### src/rtl/serial_shifter_pkg.sv
// Shared encodings for the serial shifter and the ALU decode.
package serial_shifter_pkg;

  localparam int unsigned OP_W  = 3;
  localparam int unsigned CNT_W = 5;

  localparam logic [OP_W-1:0] OP_SLL = 3'b011;
  localparam logic [OP_W-1:0] OP_SRL = 3'b100;
  localparam logic [OP_W-1:0] OP_SRA = 3'b101;

  typedef enum logic [1:0] {
    ST_IDLE  = 2'd0,
    ST_SHIFT = 2'd1,
    ST_DONE  = 2'd2
  } state_e;

  // True for the three shift codes this unit executes.
  function automatic logic op_legal(input logic [OP_W-1:0] code);
    case (code)
      OP_SLL, OP_SRL, OP_SRA: op_legal = 1'b1;
      default:                op_legal = 1'b0;
    endcase
  endfunction

endpackage

### src/rtl/serial_shifter_step.sv
// Combinational single-bit shift of the working register.
module shift_step
  import serial_shifter_pkg::*;
#(
  parameter int unsigned WIDTH = 32
) (
  input  logic [OP_W-1:0]         op,
  input  logic signed [WIDTH-1:0] din,
  output logic signed [WIDTH-1:0] dout
);

  // One-bit step: zero fill for logical shifts, sign copy for SRA.
  always_comb begin
    dout = din;
    case (op)
      OP_SLL:  dout = {din[WIDTH-2:0], 1'b0};
      OP_SRL:  dout = {1'b0, din[WIDTH-1:1]};
      OP_SRA:  dout = {din[WIDTH-1], din[WIDTH-1:1]};
      default: dout = din;
    endcase
  end

endmodule

### src/rtl/serial_shifter.sv
// Multi-cycle barrel-shift replacement: shifts one bit per clock.
module serial_shifter
  import serial_shifter_pkg::*;
#(
  parameter int unsigned WIDTH = 32
) (
  input  logic                    clk,
  input  logic                    rst,
  input  logic                    start,
  input  logic [OP_W-1:0]         op,
  input  logic signed [WIDTH-1:0] a,
  input  logic [CNT_W-1:0]        sh_amt,
  output logic                    busy,
  output logic                    done,
  output logic signed [WIDTH-1:0] sh_result,
  output logic                    op_err
);

  state_e                  state_q, state_d;
  logic [OP_W-1:0]         op_q;
  logic signed [WIDTH-1:0] work_q;
  logic signed [WIDTH-1:0] work_step;
  logic [CNT_W-1:0]        cnt_q;
  logic signed [WIDTH-1:0] res_q;
  logic                    err_q;
  logic                    accept;
  logic                    direct_done;

  assign accept      = (state_q == ST_IDLE) && start;
  // Zero counts and illegal codes skip SHIFT and complete with the operand.
  assign direct_done = !op_legal(op) || (sh_amt == '0);

  shift_step #(.WIDTH(WIDTH)) u_step (
    .op  (op_q),
    .din (work_q),
    .dout(work_step)
  );

  // State register.
  always_ff @(posedge clk or posedge rst) begin
    if (rst) state_q <= ST_IDLE;
    else     state_q <= state_d;
  end

  // Next-state decode; SHIFT exits on the step that takes the count to zero.
  always_comb begin
    state_d = state_q;
    case (state_q)
      ST_IDLE:  if (start) state_d = direct_done ? ST_DONE : ST_SHIFT;
      ST_SHIFT: if (cnt_q == CNT_W'(1)) state_d = ST_DONE;
      ST_DONE:  state_d = ST_IDLE;
      default:  state_d = ST_IDLE;
    endcase
  end

  // Request capture, per-cycle shifting and result update on entry to DONE.
  always_ff @(posedge clk or posedge rst) begin
    if (rst) begin
      op_q   <= '0;
      work_q <= '0;
      cnt_q  <= '0;
      res_q  <= '0;
      err_q  <= 1'b0;
    end else if (accept) begin
      op_q   <= op;
      work_q <= a;
      cnt_q  <= sh_amt;
      err_q  <= !op_legal(op);
      if (direct_done) res_q <= a;
    end else if (state_q == ST_SHIFT) begin
      work_q <= work_step;
      cnt_q  <= cnt_q - CNT_W'(1);
      if (cnt_q == CNT_W'(1)) res_q <= work_step;
    end
  end

  // Outputs decode registered state only, so inputs never reach them directly.
  assign busy      = (state_q != ST_IDLE);
  assign done      = (state_q == ST_DONE);
  assign op_err    = done && err_q;
  assign sh_result = res_q;

endmodule

### config.mk
export PLATFORM = ihp-sg13g2
export DESIGN_NAME = serial_shifter
export DESIGN_NICKNAME = d
export VERILOG_FILES = /design/src/rtl/serial_shifter_pkg.sv /design/src/rtl/serial_shifter_step.sv /design/src/rtl/serial_shifter.sv
export SDC_FILE = /design/constraint.sdc
export NUM_CORES = 1
export LEC_CHECK = 0
export BUFFER_PORTS_ARGS = -buffer_cell sg13g2_buf_1
export CORE_MARGIN = 22
export CORE_UTILIZATION = 58
export CTS_BUF_LIST = sg13g2_buf_16
export CTS_CLUSTER_DIAMETER = 30
export DETAILED_ROUTE_END_ITERATION = 8
export PLACE_DENSITY_LB_ADDON = 0.25
export SLEW_MARGIN = 5
export SYNTH_ARGS = -nofsm -noshare
export SYNTH_HDL_FRONTEND = slang
export SYNTH_SLANG_ARGS = --single-unit
### constraint.sdc
create_clock -name clk -period 2.2 [get_ports clk]
set_input_delay 0.22 -clock clk [delete_from_list [all_inputs] [get_ports clk]]
set_output_delay 0.22 -clock clk [all_outputs]
set_load 0.03 [all_outputs]
==> summary.txt, run 1 <==
period utilization -> 69.2%
antenna violations before repair -> 0
gr usage total -> 8.73%
RePlAce Congestion -> 0.515
final setup vio count -> 0
H-tree lvl count -> 4
full die area -> 26600 sq um
Leakage -> 338 nW
Critical Path End Type -> flip-flop
Placement Setup Slack -> 0.633 ns
xor-xnor portion of the synthesized cell area -> 0.177%
DR vias -> 4190
Synth Instances -> 548
max incr delay on CP -> 0.22 ns
pwr/cell area -> 771 nW/um^2
Peak supply drop -> 16.0 mV
Synth top area share -> 44.7%
outcome -> finished with violations
worst slew pin tran -> 0.274 ns
Clock Root Buffer -> buf_16
starting density of the core -> 59.2%
Num CTS Buffers -> 17
Seq/Total Area, Yosys -> 44.7%
Ant. Diodes -> 0
global-route wire length before repair -> 26600 um
final worst slack -> 0.677 ns
Clk pin slew, worst setup/hold paths -> 0.02 ns
simple-gate share of the synthesized area -> 26.2%
post-synthesis register bit count -> 75
CP required -> 2.28 ns
Synth cell types -> 30
Max Clk Rate -> 657 MHz
Final Hold Fails -> 0
Rel. slew slack -> 89.1%
violations in the final reports -> fanout limit
Total Neg Setup Slack -> 0 ns
row count -> 31
unrepaired setup endpoints after global routing -> no
# resized after CTS -> 0
CP startpoint kind -> flip-flop
grt total ovfl -> 0
syn_area_per_cell -> 15.0 sq um
MaxCap Viol Count -> 0
worst min path class -> primary input to flip-flop
Slew Viols, Final -> 0
Crit path top cell by count -> buf_1
hold path cells -> 3
DRT iter0 DRCs -> 226
area delta synth->final -> 15.2%
Worst path slowest cell -> dfrbpq_1
1st-pass router iterations -> 5
Longest Clk Path Bufs -> 2
Worst R2R Path Depth -> 9
layout cell share with drive strength beyond 1 -> 12.4%
Finished Cell Area -> 9470 sq um
WP depth -> 9
worst skew pair latency -> 0.21 ns
Critical Path AT -> 1.60 ns
Final min period -> 1.52 ns
Power Total -> 7.30 mW
IO buf count -> 77
post-synthesis cell area -> 8220 sq um
post-CTS setup buffers -> 0
fin nets -> 712
main combinational cell family by area after synthesis -> simple AND/OR/NAND/NOR gates
Routed Antenna Nets -> 0
Yosys warning total -> 1
CP Max Fanout -> 8
clock sink count -> 75
total I/O pin count -> 78
CTS Hold Buffers Added -> 0
Cell Count, Final, Fillers Out -> 672
CP Class -> flip-flop to flip-flop
core area -> 13900 sq um
placed cell areas -> 8670 sq um
crit-path cells -> nor2_2 > nand2_2 > buf_1 > buf_1 > buf_1 > buf_1 > nand4_1 > o21ai_1 > a21oi_2
Post-Syn Nets -> 591
CP top delay family -> buffers and inverters
WP buf/inv -> 4
Tap Count -> 0
vias in the first global route -> 4194
top cell type by total area after synthesis -> dfrbpq_1
mux cell area share after synthesis -> 1.13%
Die Ht -> 163 um
Routed wire per std cell -> 24.7 um
commonest non-fill, non-tap cell in the layout -> buf_1
ranking of synthesized cells by area -> dfrbpq_1 (45%), o21ai_1 (11%), nand2_1 (5.9%), a21oi_2 (5.1%), nand4_1 (4.1%)
detailed-route vias per instance -> 6.24
routed wire length -> 16600 um
most frequent cells in the layout -> buf_1 (143), o21ai_1 (96), dfrbpq_1 (75)
DP HPWL -> 12800 um
CTS tree -> done
Compound-Gate Fraction of Synth Area -> 17.4%
clk_skew -> 0.00608 ns
placed cells -> 650
# DRC -> 0
pin count of the biggest net entering global routing -> 17
Die X -> 163 um
max-fanout violation count -> 1
## kinds of logic after synthesis
| family | Yosys count |
|---|---|
| compound gates | 138 |
| simple gates | 244 |
| xor+xnor | 1 |
| buf+inv | 85 |
| mux | 5 |
| flops | 75 |
## final timing paths
kind / slack (ns) / to / start
hold / removal: 0.18 / work_q[27]$_DFFE_PP0P_ / a[27]
min in group asynchronous: 0.30 / sh_result[17]$_DFFE_PP0P_ / rst
setup reg to reg: 0.68 / sh_result[16]$_DFFE_PP0P_ / state_q[1]$_DFFE_PP0P_
max in group asynchronous: 1.36 / work_q[5]$_DFFE_PP0P_ / rst
hold reg to reg: 0.30 / cnt_q[3]$_DFFE_PP0P_ / cnt_q[3]$_DFFE_PP0P_
setup / recovery: 0.68 / sh_result[16]$_DFFE_PP0P_ / state_q[1]$_DFFE_PP0P_
## final cells by class
class	instances	area, sq um
fillers	683	4420
multi-input cells	388	3690
flip-flops and latches	75	3670
repair buffers	147	1090
clock buffers	17	771
inverters	40	218
clock inverters	5	27.2
## sequential cells by signal, indices dropped and copies added (netlist names)
name       flops
cnt_q          5
err_q          1
op_q           3
sh_result     32
state_q        2
work_q        32
## per-layer routing
metal	wire length, um	global-route usage (%)	vias up
Metal2	8360	22.0	1916
Metal5	0	0	-
Metal3	7550	13.8	125
Metal4	671	0.104	0
Metal1	-	-	2149
## report_power, final
part / internal (mW) / total [mW] / switching (mW)
registers: 2.76 / 3.12 / 0.354
clock network: 1.12 / 1.58 / 0.463
logic: 0.933 / 2.61 / 1.67
total: 4.81 / 7.30 / 2.49
## synth_stat cells
master and count:
a21oi_1 6, a221oi_1 2, and2_1 2, a22oi_1 5, nand4_1 31, xnor2_1 1
buf_16 3, o21ai_1 96, mux2_2 1, nor2_2 29, nand2b_1 4, nor4_1 1
nor3_2 1, buf_1 13, buf_4 2, inv_1 40, buf_2 18, nor2b_1 2
nor2b_2 1, nand2_2 1, nand2_1 67, dfrbpq_1 75, nand3b_1 2, or2_1 30
nand3_1 35, nor3_1 1, nor2_1 37, a21oi_2 29, mux2_1 4, buf_8 9
## tightest hold or removal path: stages
cell,delay (ns)
buf_1,0.06
nand2_1,0.04
o21ai_1,0.04
## per-stage QoR
step / util [%] / hold WS (ns)
after global placement: 62.4 / 0.291
after floorplan: - / 0.274
final: 68.2 / 0.180
after CTS: 68.2 / 0.155
after detailed placement: 62.4 / 0.292
after global routing: 68.2 / 0.157
Power figures use the tool's default switching activity.
==> inputs of run 2 (changes only) <==
Settings changed: ABC_AREA from default to 1, CORE_UTILIZATION 58 to 52.
Clock period 2.2 ns to 1.2 ns, I/O delays scaled along.
==> summary.txt, run 2 <==
CP Max Fanout -> 8 (unchanged)
worst slew pin tran -> 0.247 ns (was 0.274 ns)
Power Total -> 13.5 mW (was 7.30 mW)
outcome -> finished with violations (unchanged)
clk_skew -> 0.00325 ns (was 0.00608 ns)
CP startpoint kind -> flip-flop (unchanged)
Routed Antenna Nets -> 0 (unchanged)
grt Metal2 use -> 23.0% (was 22.0%)
area delta synth->final -> 20.4% (was 15.2%)
Int Pwr -> 8.89 mW (was 4.81 mW)
IO buf count -> 77 (unchanged)
Sw Share -> 34.1% (about the same)
mux cell area share after synthesis -> 0% (was 1.13%)
DRT iter0 DRCs -> 223 (was 226)
CP required -> 1.29 ns (was 2.28 ns)
Worst path slowest cell -> dfrbpq_1 (unchanged)
global-route wire length before repair -> 29500 um (was 26600 um)
max-fanout violation count -> 1 (unchanged)
Hold Path End -> cnt_q[2]$_DFFE_PP0P_ (was work_q[27]$_DFFE_PP0P_)
Post-Syn Nets -> 673 (was 591)
detailed-route vias per instance -> 5.91 (was 6.24)
final setup vio count -> 0 (unchanged)
core area -> 15700 sq um (was 13900 sq um)
Seq/Total Area, Yosys -> 44.0% (was 44.7%)
simple-gate share of the synthesized area -> 40.5% (was 26.2%)
Worst R2R End -> work_q[26]$_DFFE_PP0P_ (was sh_result[16]$_DFFE_PP0P_)
Synth cell types -> 23 (was 30)
Hold Crit Start -> sh_amt[2] (was a[27])
Main synth FF type -> dfrbpq_1 (unchanged)
grt total ovfl -> 0 (unchanged)
Leakage -> 412 nW (was 338 nW)
syn_area_per_cell -> 13.3 sq um (was 15.0 sq um)
Num CTS Buffers -> 17 (unchanged)
Tap Count -> 0 (unchanged)
Crit path top cell by count -> nand2_1 (was buf_1)
Metal4 usage -> 0% (was 0.104%)
routed wire length -> 18600 um (was 16600 um)
Max Clk Rate -> 902 MHz (was 657 MHz)
post-synthesis register bit count -> 75 (unchanged)
total I/O pin count -> 78 (unchanged)
top cell type by total area after synthesis -> dfrbpq_1 (unchanged)
post-synthesis cell area -> 8350 sq um (was 8220 sq um)
full die area -> 29100 sq um (was 26600 sq um)
vias in the first global route -> 4600 (was 4194)
starting density of the core -> 53.0% (was 59.2%)
Die X -> 171 um (was 163 um)
H-tree lvl count -> 4 (unchanged)
placed cell areas -> 9200 sq um (was 8670 sq um)
commonest non-fill, non-tap cell in the layout -> nand2_1 (was buf_1)
sequential power share -> 42.1% (was 42.7%)
Psw -> 4.61 mW (was 2.49 mW)
Slew Viols, Final -> 0 (unchanged)
DP HPWL -> 14000 um (was 12800 um)
Synth top area share -> 44.0% (was 44.7%)
Final Hold Fails -> 0 (unchanged)
xor-xnor portion of the synthesized cell area -> 0.348% (was 0.177%)
Rel. slew slack -> 90.1% (was 89.1%)
layout cell share with drive strength beyond 1 -> 13.0% (was 12.4%)
commonest cells in the netlist -> nand2_1 (177), nand3_1 (97), dfrbpq_1 (75), nor2_1 (67), inv_1 (39) (was o21ai_1 (96), dfrbpq_1 (75), nand2_1 (67), inv_1 (40), nor2_1 (37))
Die Ht -> 171 um (was 163 um)
RePlAce Congestion -> 0.516 (was 0.515)
Critical Path AT -> 1.20 ns (was 1.60 ns)
period utilization -> 92.4% (was 69.2%)
Finished Cell Area -> 10100 sq um (was 9470 sq um)
Combinational Power Share -> 36.5% (was 35.7%)
row count -> 33 (was 31)
r2r setup slk -> 0.09 ns (was 0.68 ns)
CP Class -> flip-flop to flip-flop (unchanged)
crit-path cells -> nor2_2 > nand2_2 > buf_4 > buf_1 > nand2_1 > nor2_1 > a21oi_2 > nand2_1 > nand2_1 (was nor2_2 > nand2_2 > buf_1 > buf_1 > buf_1 > buf_1 > nand4_1 > o21ai_1 > a21oi_2)
Clock Power Share -> 21.4% (was 21.7%)
most frequent cells in the layout -> nand2_1 (177), buf_1 (132), nand3_1 (97) (was buf_1 (143), o21ai_1 (96), dfrbpq_1 (75))
Ant. Diodes -> 0 (unchanged)
Metal3 Use GR -> 13.6% (was 13.8%)
worst min path class -> primary input to flip-flop (unchanged)
# DRC -> 0 (unchanged)
worst skew pair latency -> 0.21 ns (about the same)
Longest Clk Path Bufs -> 2 (unchanged)
fin nets -> 815 (was 712)
Crit Reg-Reg Startpoint -> state_q[0]$_DFFE_PP0P_ (was state_q[1]$_DFFE_PP0P_)
max incr delay on CP -> 0.23 ns (was 0.22 ns)
pin count of the biggest net entering global routing -> 17 (unchanged)
clock sink count -> 75 (unchanged)
DR vias -> 4581 (was 4190)
Synth Instances -> 630 (was 548)
Clock Root Buffer -> buf_16 (unchanged)
cell with the most instances after synthesis -> nand2_1 (was o21ai_1)
Yosys warning total -> 1 (unchanged)
ranking of synthesized cells by area -> dfrbpq_1 (44%), nand2_1 (15%), nand3_1 (11%), nor2_1 (5.8%), nand2_2 (4.4%) (was dfrbpq_1 (45%), o21ai_1 (11%), nand2_1 (5.9%), a21oi_2 (5.1%), nand4_1 (4.1%))
Peak supply drop -> 43.0 mV (was 16.0 mV)
violations in the final reports -> fanout limit (unchanged)
hold path cells -> 3 (unchanged)
Worst R2R Path Depth -> 9 (unchanged)
CTS tree -> done (unchanged)
gr busiest metal -> Metal2 (unchanged)
Compound-Gate Fraction of Synth Area -> 5.39% (was 17.4%)
Routed wire per std cell -> 24.0 um (was 24.7 um)
MaxCap Viol Count -> 0 (unchanged)
# fillers -> 863 (was 683)
Clk pin slew, worst setup/hold paths -> 0.02 ns (about the same)
CTS Hold Buffers Added -> 0 (unchanged)
pwr/cell area -> 1340 nW/um^2 (was 771 nW/um^2)
1st-pass router iterations -> 4 (was 5)
gr usage total -> 8.86% (was 8.73%)
Critical Path End Type -> flip-flop (unchanged)
Final min period -> 1.11 ns (was 1.52 ns)
antenna violations before repair -> 0 (unchanged)
main combinational cell family by area after synthesis -> simple AND/OR/NAND/NOR gates (unchanged)
==> run 2: cell types whose count changed after synthesis, moves of 29 or more <==
cell | previous run | this run
nand4_1 | 31 | 2
nand2_2 | 1 | 34
nand3_1 | 35 | 97
or2_1 | 30 | 1
nor2_2 | 29 | 0
nor2_1 | 37 | 67
o21ai_1 | 96 | 11
nor3_1 | 1 | 31
a21oi_2 | 29 | 0
nand2_1 | 67 | 177
a21oi_1 | 6 | 35
==> run 2: timing repair <==
action	CTS	global route
gates resized for setup	0	13
endpoints found under the setup margin	0	36
setup buffers	0	1
endpoints found under the hold margin	0	0
==> run 2: worst max path at each step <==
stage,start,end,cells after the start
6_report,state_q[0]$_DFFE_PP0P_,work_q[26]$_DFFE_PP0P_,9
5_1_grt,state_q[0]$_DFFE_PP0P_,work_q[26]$_DFFE_PP0P_,9
4_1_cts,state_q[1]$_DFFE_PP0P_,work_q[22]$_DFFE_PP0P_,9
3_5_place_dp,cnt_q[1]$_DFFE_PP0P_,sh_result[2]$_DFFE_PP0P_,7
3_3_place_gp,state_q[1]$_DFFE_PP0P_,work_q[22]$_DFFE_PP0P_,9
2_1_floorplan,rst,cnt_q[0]$_DFFE_PP0P_,1
==> run 2: power groups by stage <==
stage	registers, mW	logic, mW	clock network [mW]
global placement	5.66	4.70	0
finish	5.68	4.92	2.89
detailed placement	5.69	4.81	0
global route	5.78	5.53	3.00
floorplan	5.99	3.18	0
CTS	5.68	4.87	2.92
==> run 2: final cells by class <==
type                    count  area, sq um  area share (%)
repair buffers            169         1430            14.2
flip-flops and latches     75         3670            36.6
clock inverters             5         27.2           0.271
multi-input cells         464         3880            38.7
clock buffers              17          771            7.67
inverters                  45          265            2.64
==> run 2: logic make-up after synthesis <==
logic type,after synthesis
xor gates and xnor gates,2
and+or+nand+nor,413
buffers and inverters,91
DFF,75
AOI/OAI and AO/OA,49
==> run 2: critical path, delay by kind of cell (launching register included) <==
kind / cells / cell delay [ns]
and+or+nand+nor: 6 / 0.42
buffers and inverters: 2 / 0.25
DFF: 1 / 0.23
AOI/OAI and AO/OA: 1 / 0.10
==> run 2: layer usage <==
layer / routed length, um / vias up
Metal1: - / 2370
Metal2: 9880 / 2065
Metal3: 8150 / 135
Metal4: 545 / 11
Metal5: 43 / -
==> run 2: per-stage QoR <==
stage / cells / hold WS [ns] / TNS (ns) / utilization [%] / worst slack [ns]
after floorplan: 630 / 0.219 / 0 / - / 0.220
after global placement: 751 / 0.288 / 0 / 58.4 / 0.104
after detailed placement: 752 / 0.290 / 0 / 58.4 / 0.0838
after CTS: 774 / 0.0650 / 0 / 63.5 / 0.0557
after global routing: 775 / 0.0871 / -0.0180 / 63.8 / -0.0180
final: 775 / 0.0945 / 0 / 63.8 / 0.0914
==> inputs of run 3 (changes only) <==
Settings changed: CTS_CLUSTER_SIZE from default to 6, RECOVER_POWER from default to 25.
==> summary.txt, run 3 (synthesis results as in run 2) <==
Die X -> 171 um (unchanged)
Critical Path End Type -> flip-flop (unchanged)
row count -> 33 (unchanged)
most frequent cells in the layout -> nand2_1 (177), buf_1 (135), nand3_1 (97) (was nand2_1 (177), buf_1 (132), nand3_1 (97))
placed cell areas -> 9200 sq um (unchanged)
core area -> 15700 sq um (unchanged)
total I/O pin count -> 78 (unchanged)
Max Clk Rate -> 900 MHz (was 902 MHz)
# fillers -> 866 (was 863)
WHS -> 0.0944 ns (was 0.0945 ns)
Final Hold Fails -> 0 (unchanged)
global-route wire length before repair -> 29500 um (unchanged)
Num CTS Buffers -> 17 (unchanged)
layout cell share with drive strength beyond 1 -> 12.5% (was 13.0%)
final worst slack -> 0.0891 ns (was 0.0914 ns)
1st-pass router iterations -> 4 (unchanged)
area delta synth->final -> 20.1% (was 20.4%)
antenna violations before repair -> 0 (unchanged)
Final min period -> 1.11 ns (about the same)
CP Class -> flip-flop to flip-flop (unchanged)
placed cells -> 752 (unchanged)
CTS tree -> done (unchanged)
Leakage -> 412 nW (about the same)
pin count of the biggest net entering global routing -> 17 (unchanged)
pwr/cell area -> 1350 nW/um^2 (was 1340 nW/um^2)
Clock Root Buffer -> buf_16 (unchanged)
DP HPWL -> 14000 um (unchanged)
routed wire length -> 18700 um (was 18600 um)
outcome -> finished with violations (unchanged)
violations in the final reports -> fanout limit (unchanged)
Tap Count -> 0 (unchanged)
period utilization -> 92.6% (was 92.4%)
Clk pin slew, worst setup/hold paths -> 0.02 ns (about the same)
Slew Viols, Final -> 0 (unchanged)
Cell Count, Final, Fillers Out -> 775 (unchanged)
max-fanout violation count -> 1 (unchanged)
grt total ovfl -> 0 (unchanged)
Total Neg Setup Slack -> 0 ns (unchanged)
CP Max Fanout -> 8 (unchanged)
clock sink count -> 75 (unchanged)
DRT iter0 DRCs -> 237 (was 223)
worst slew pin tran -> 0.244 ns (was 0.247 ns)
MaxCap Viol Count -> 0 (unchanged)
starting density of the core -> 53.0% (unchanged)
Die Ht -> 171 um (unchanged)
clk_skew -> 0.00320 ns (was 0.00325 ns)
worst skew pair latency -> 0.21 ns (about the same)
RePlAce Congestion -> 0.516 (unchanged)
Placement Setup Slack -> 0.0838 ns (unchanged)
detailed-route vias per instance -> 5.89 (was 5.91)
Rel. slew slack -> 90.3% (was 90.1%)
gr usage total -> 8.86% (unchanged)
CTS Hold Buffers Added -> 0 (unchanged)
Routed Antenna Nets -> 0 (unchanged)
IO buf count -> 77 (unchanged)
vias in the first global route -> 4600 (unchanged)
Routed wire per std cell -> 24.1 um (was 24.0 um)
Critical Path AT -> 1.20 ns (about the same)
H-tree lvl count -> 4 (unchanged)
Longest Clk Path Bufs -> 2 (unchanged)
# DRC -> 0 (unchanged)
Peak supply drop -> 43.1 mV (was 43.0 mV)
worst min path class -> primary input to flip-flop (unchanged)
full die area -> 29100 sq um (unchanged)
commonest non-fill, non-tap cell in the layout -> nand2_1 (unchanged)
fin nets -> 815 (unchanged)
Finished Cell Area -> 10000 sq um (was 10100 sq um)
CP required -> 1.29 ns (about the same)
final setup vio count -> 0 (unchanged)
Ant. Diodes -> 0 (unchanged)
DR vias -> 4562 (was 4581)
CP startpoint kind -> flip-flop (unchanged)
run 3: cell count changes in the layout (fill, tap and decap cells not counted):
| cell | change |
|---|---|
| buf_8 | -1 |
| inv_2 | -1 |
| inv_1 | +1 |
| buf_2 | -2 |
| buf_1 | +3 |
run 3: where the power goes:
| group | internal, mW | switching [mW] | total (mW) |
|---|---|---|---|
| clock network | 2.05 | 0.839 | 2.89 |
| registers | 5.10 | 0.584 | 5.68 |
| logic | 1.73 | 3.19 | 4.93 |
run 3: repair_timing:
action / 4_1_cts / 5_1_grt
hold endpoints to repair: 0 / 0
gates resized for setup: 0 / 13
endpoints found under the setup margin: 0 / 36
setup buffers: 0 / 1
run 3: path summary, 6_finish.rpt:
check | start | endpoint | slack, ns | cells after the start
max | state_q[0]$_DFFE_PP0P_ | work_q[26]$_DFFE_PP0P_ | 0.09 | 9
min | sh_amt[2] | cnt_q[2]$_DFFE_PP0P_ | 0.09 | 3
max reg2reg | state_q[0]$_DFFE_PP0P_ | work_q[26]$_DFFE_PP0P_ | 0.09 | 9
min reg2reg | sh_result[17]$_DFFE_PP0P_ | sh_result[17]$_DFFE_PP0P_ | 0.29 | 2
max in group asynchronous | rst | cnt_q[4]$_DFFE_PP0P_ | 0.27 | 5
min in group asynchronous | rst | sh_result[11]$_DFFE_PP0P_ | 0.25 | 2
run 3: stage by stage:
| stage | power [mW] | utilization, % |
|---|---|---|
| 2_1_floorplan | 9.17 | - |
| 3_3_place_gp | 10.4 | 58.4 |
| 3_5_place_dp | 10.5 | 58.4 |
| 4_1_cts | 13.5 | 63.5 |
| 5_1_grt | 14.3 | 63.7 |
| 6_report | 13.5 | 63.7 |
run 3: worst max-delay path: stages (launching register included):
cell and delay, ns:
dfrbpq_1 0.23, nor2_2 0.08, nand2_2 0.05, buf_4 0.12, buf_1 0.13, nand2_1 0.08
nor2_1 0.12, a21oi_2 0.10, nand2_1 0.05, nand2_1 0.04
run 3: layout make-up:
type | instances | area, sq um | share of cell area, %
timing repair buffer | 169 | 1410 | 14.0
clock buffer | 17 | 771 | 7.69
sequential | 75 | 3670 | 36.6
clock inverter | 5 | 27.2 | 0.271
inverter | 45 | 263 | 2.62
multi-input combinational | 464 | 3880 | 38.7
run 3: routing by layer:
layer | GRT usage [%] | vias to the layer above | routed length (um)
Metal5 | 0 | - | 0
Metal4 | 0 | 0 | 440
Metal3 | 13.6 | 104 | 8200
Metal2 | 23.0 | 2091 | 10000
Metal1 | - | 2367 | -
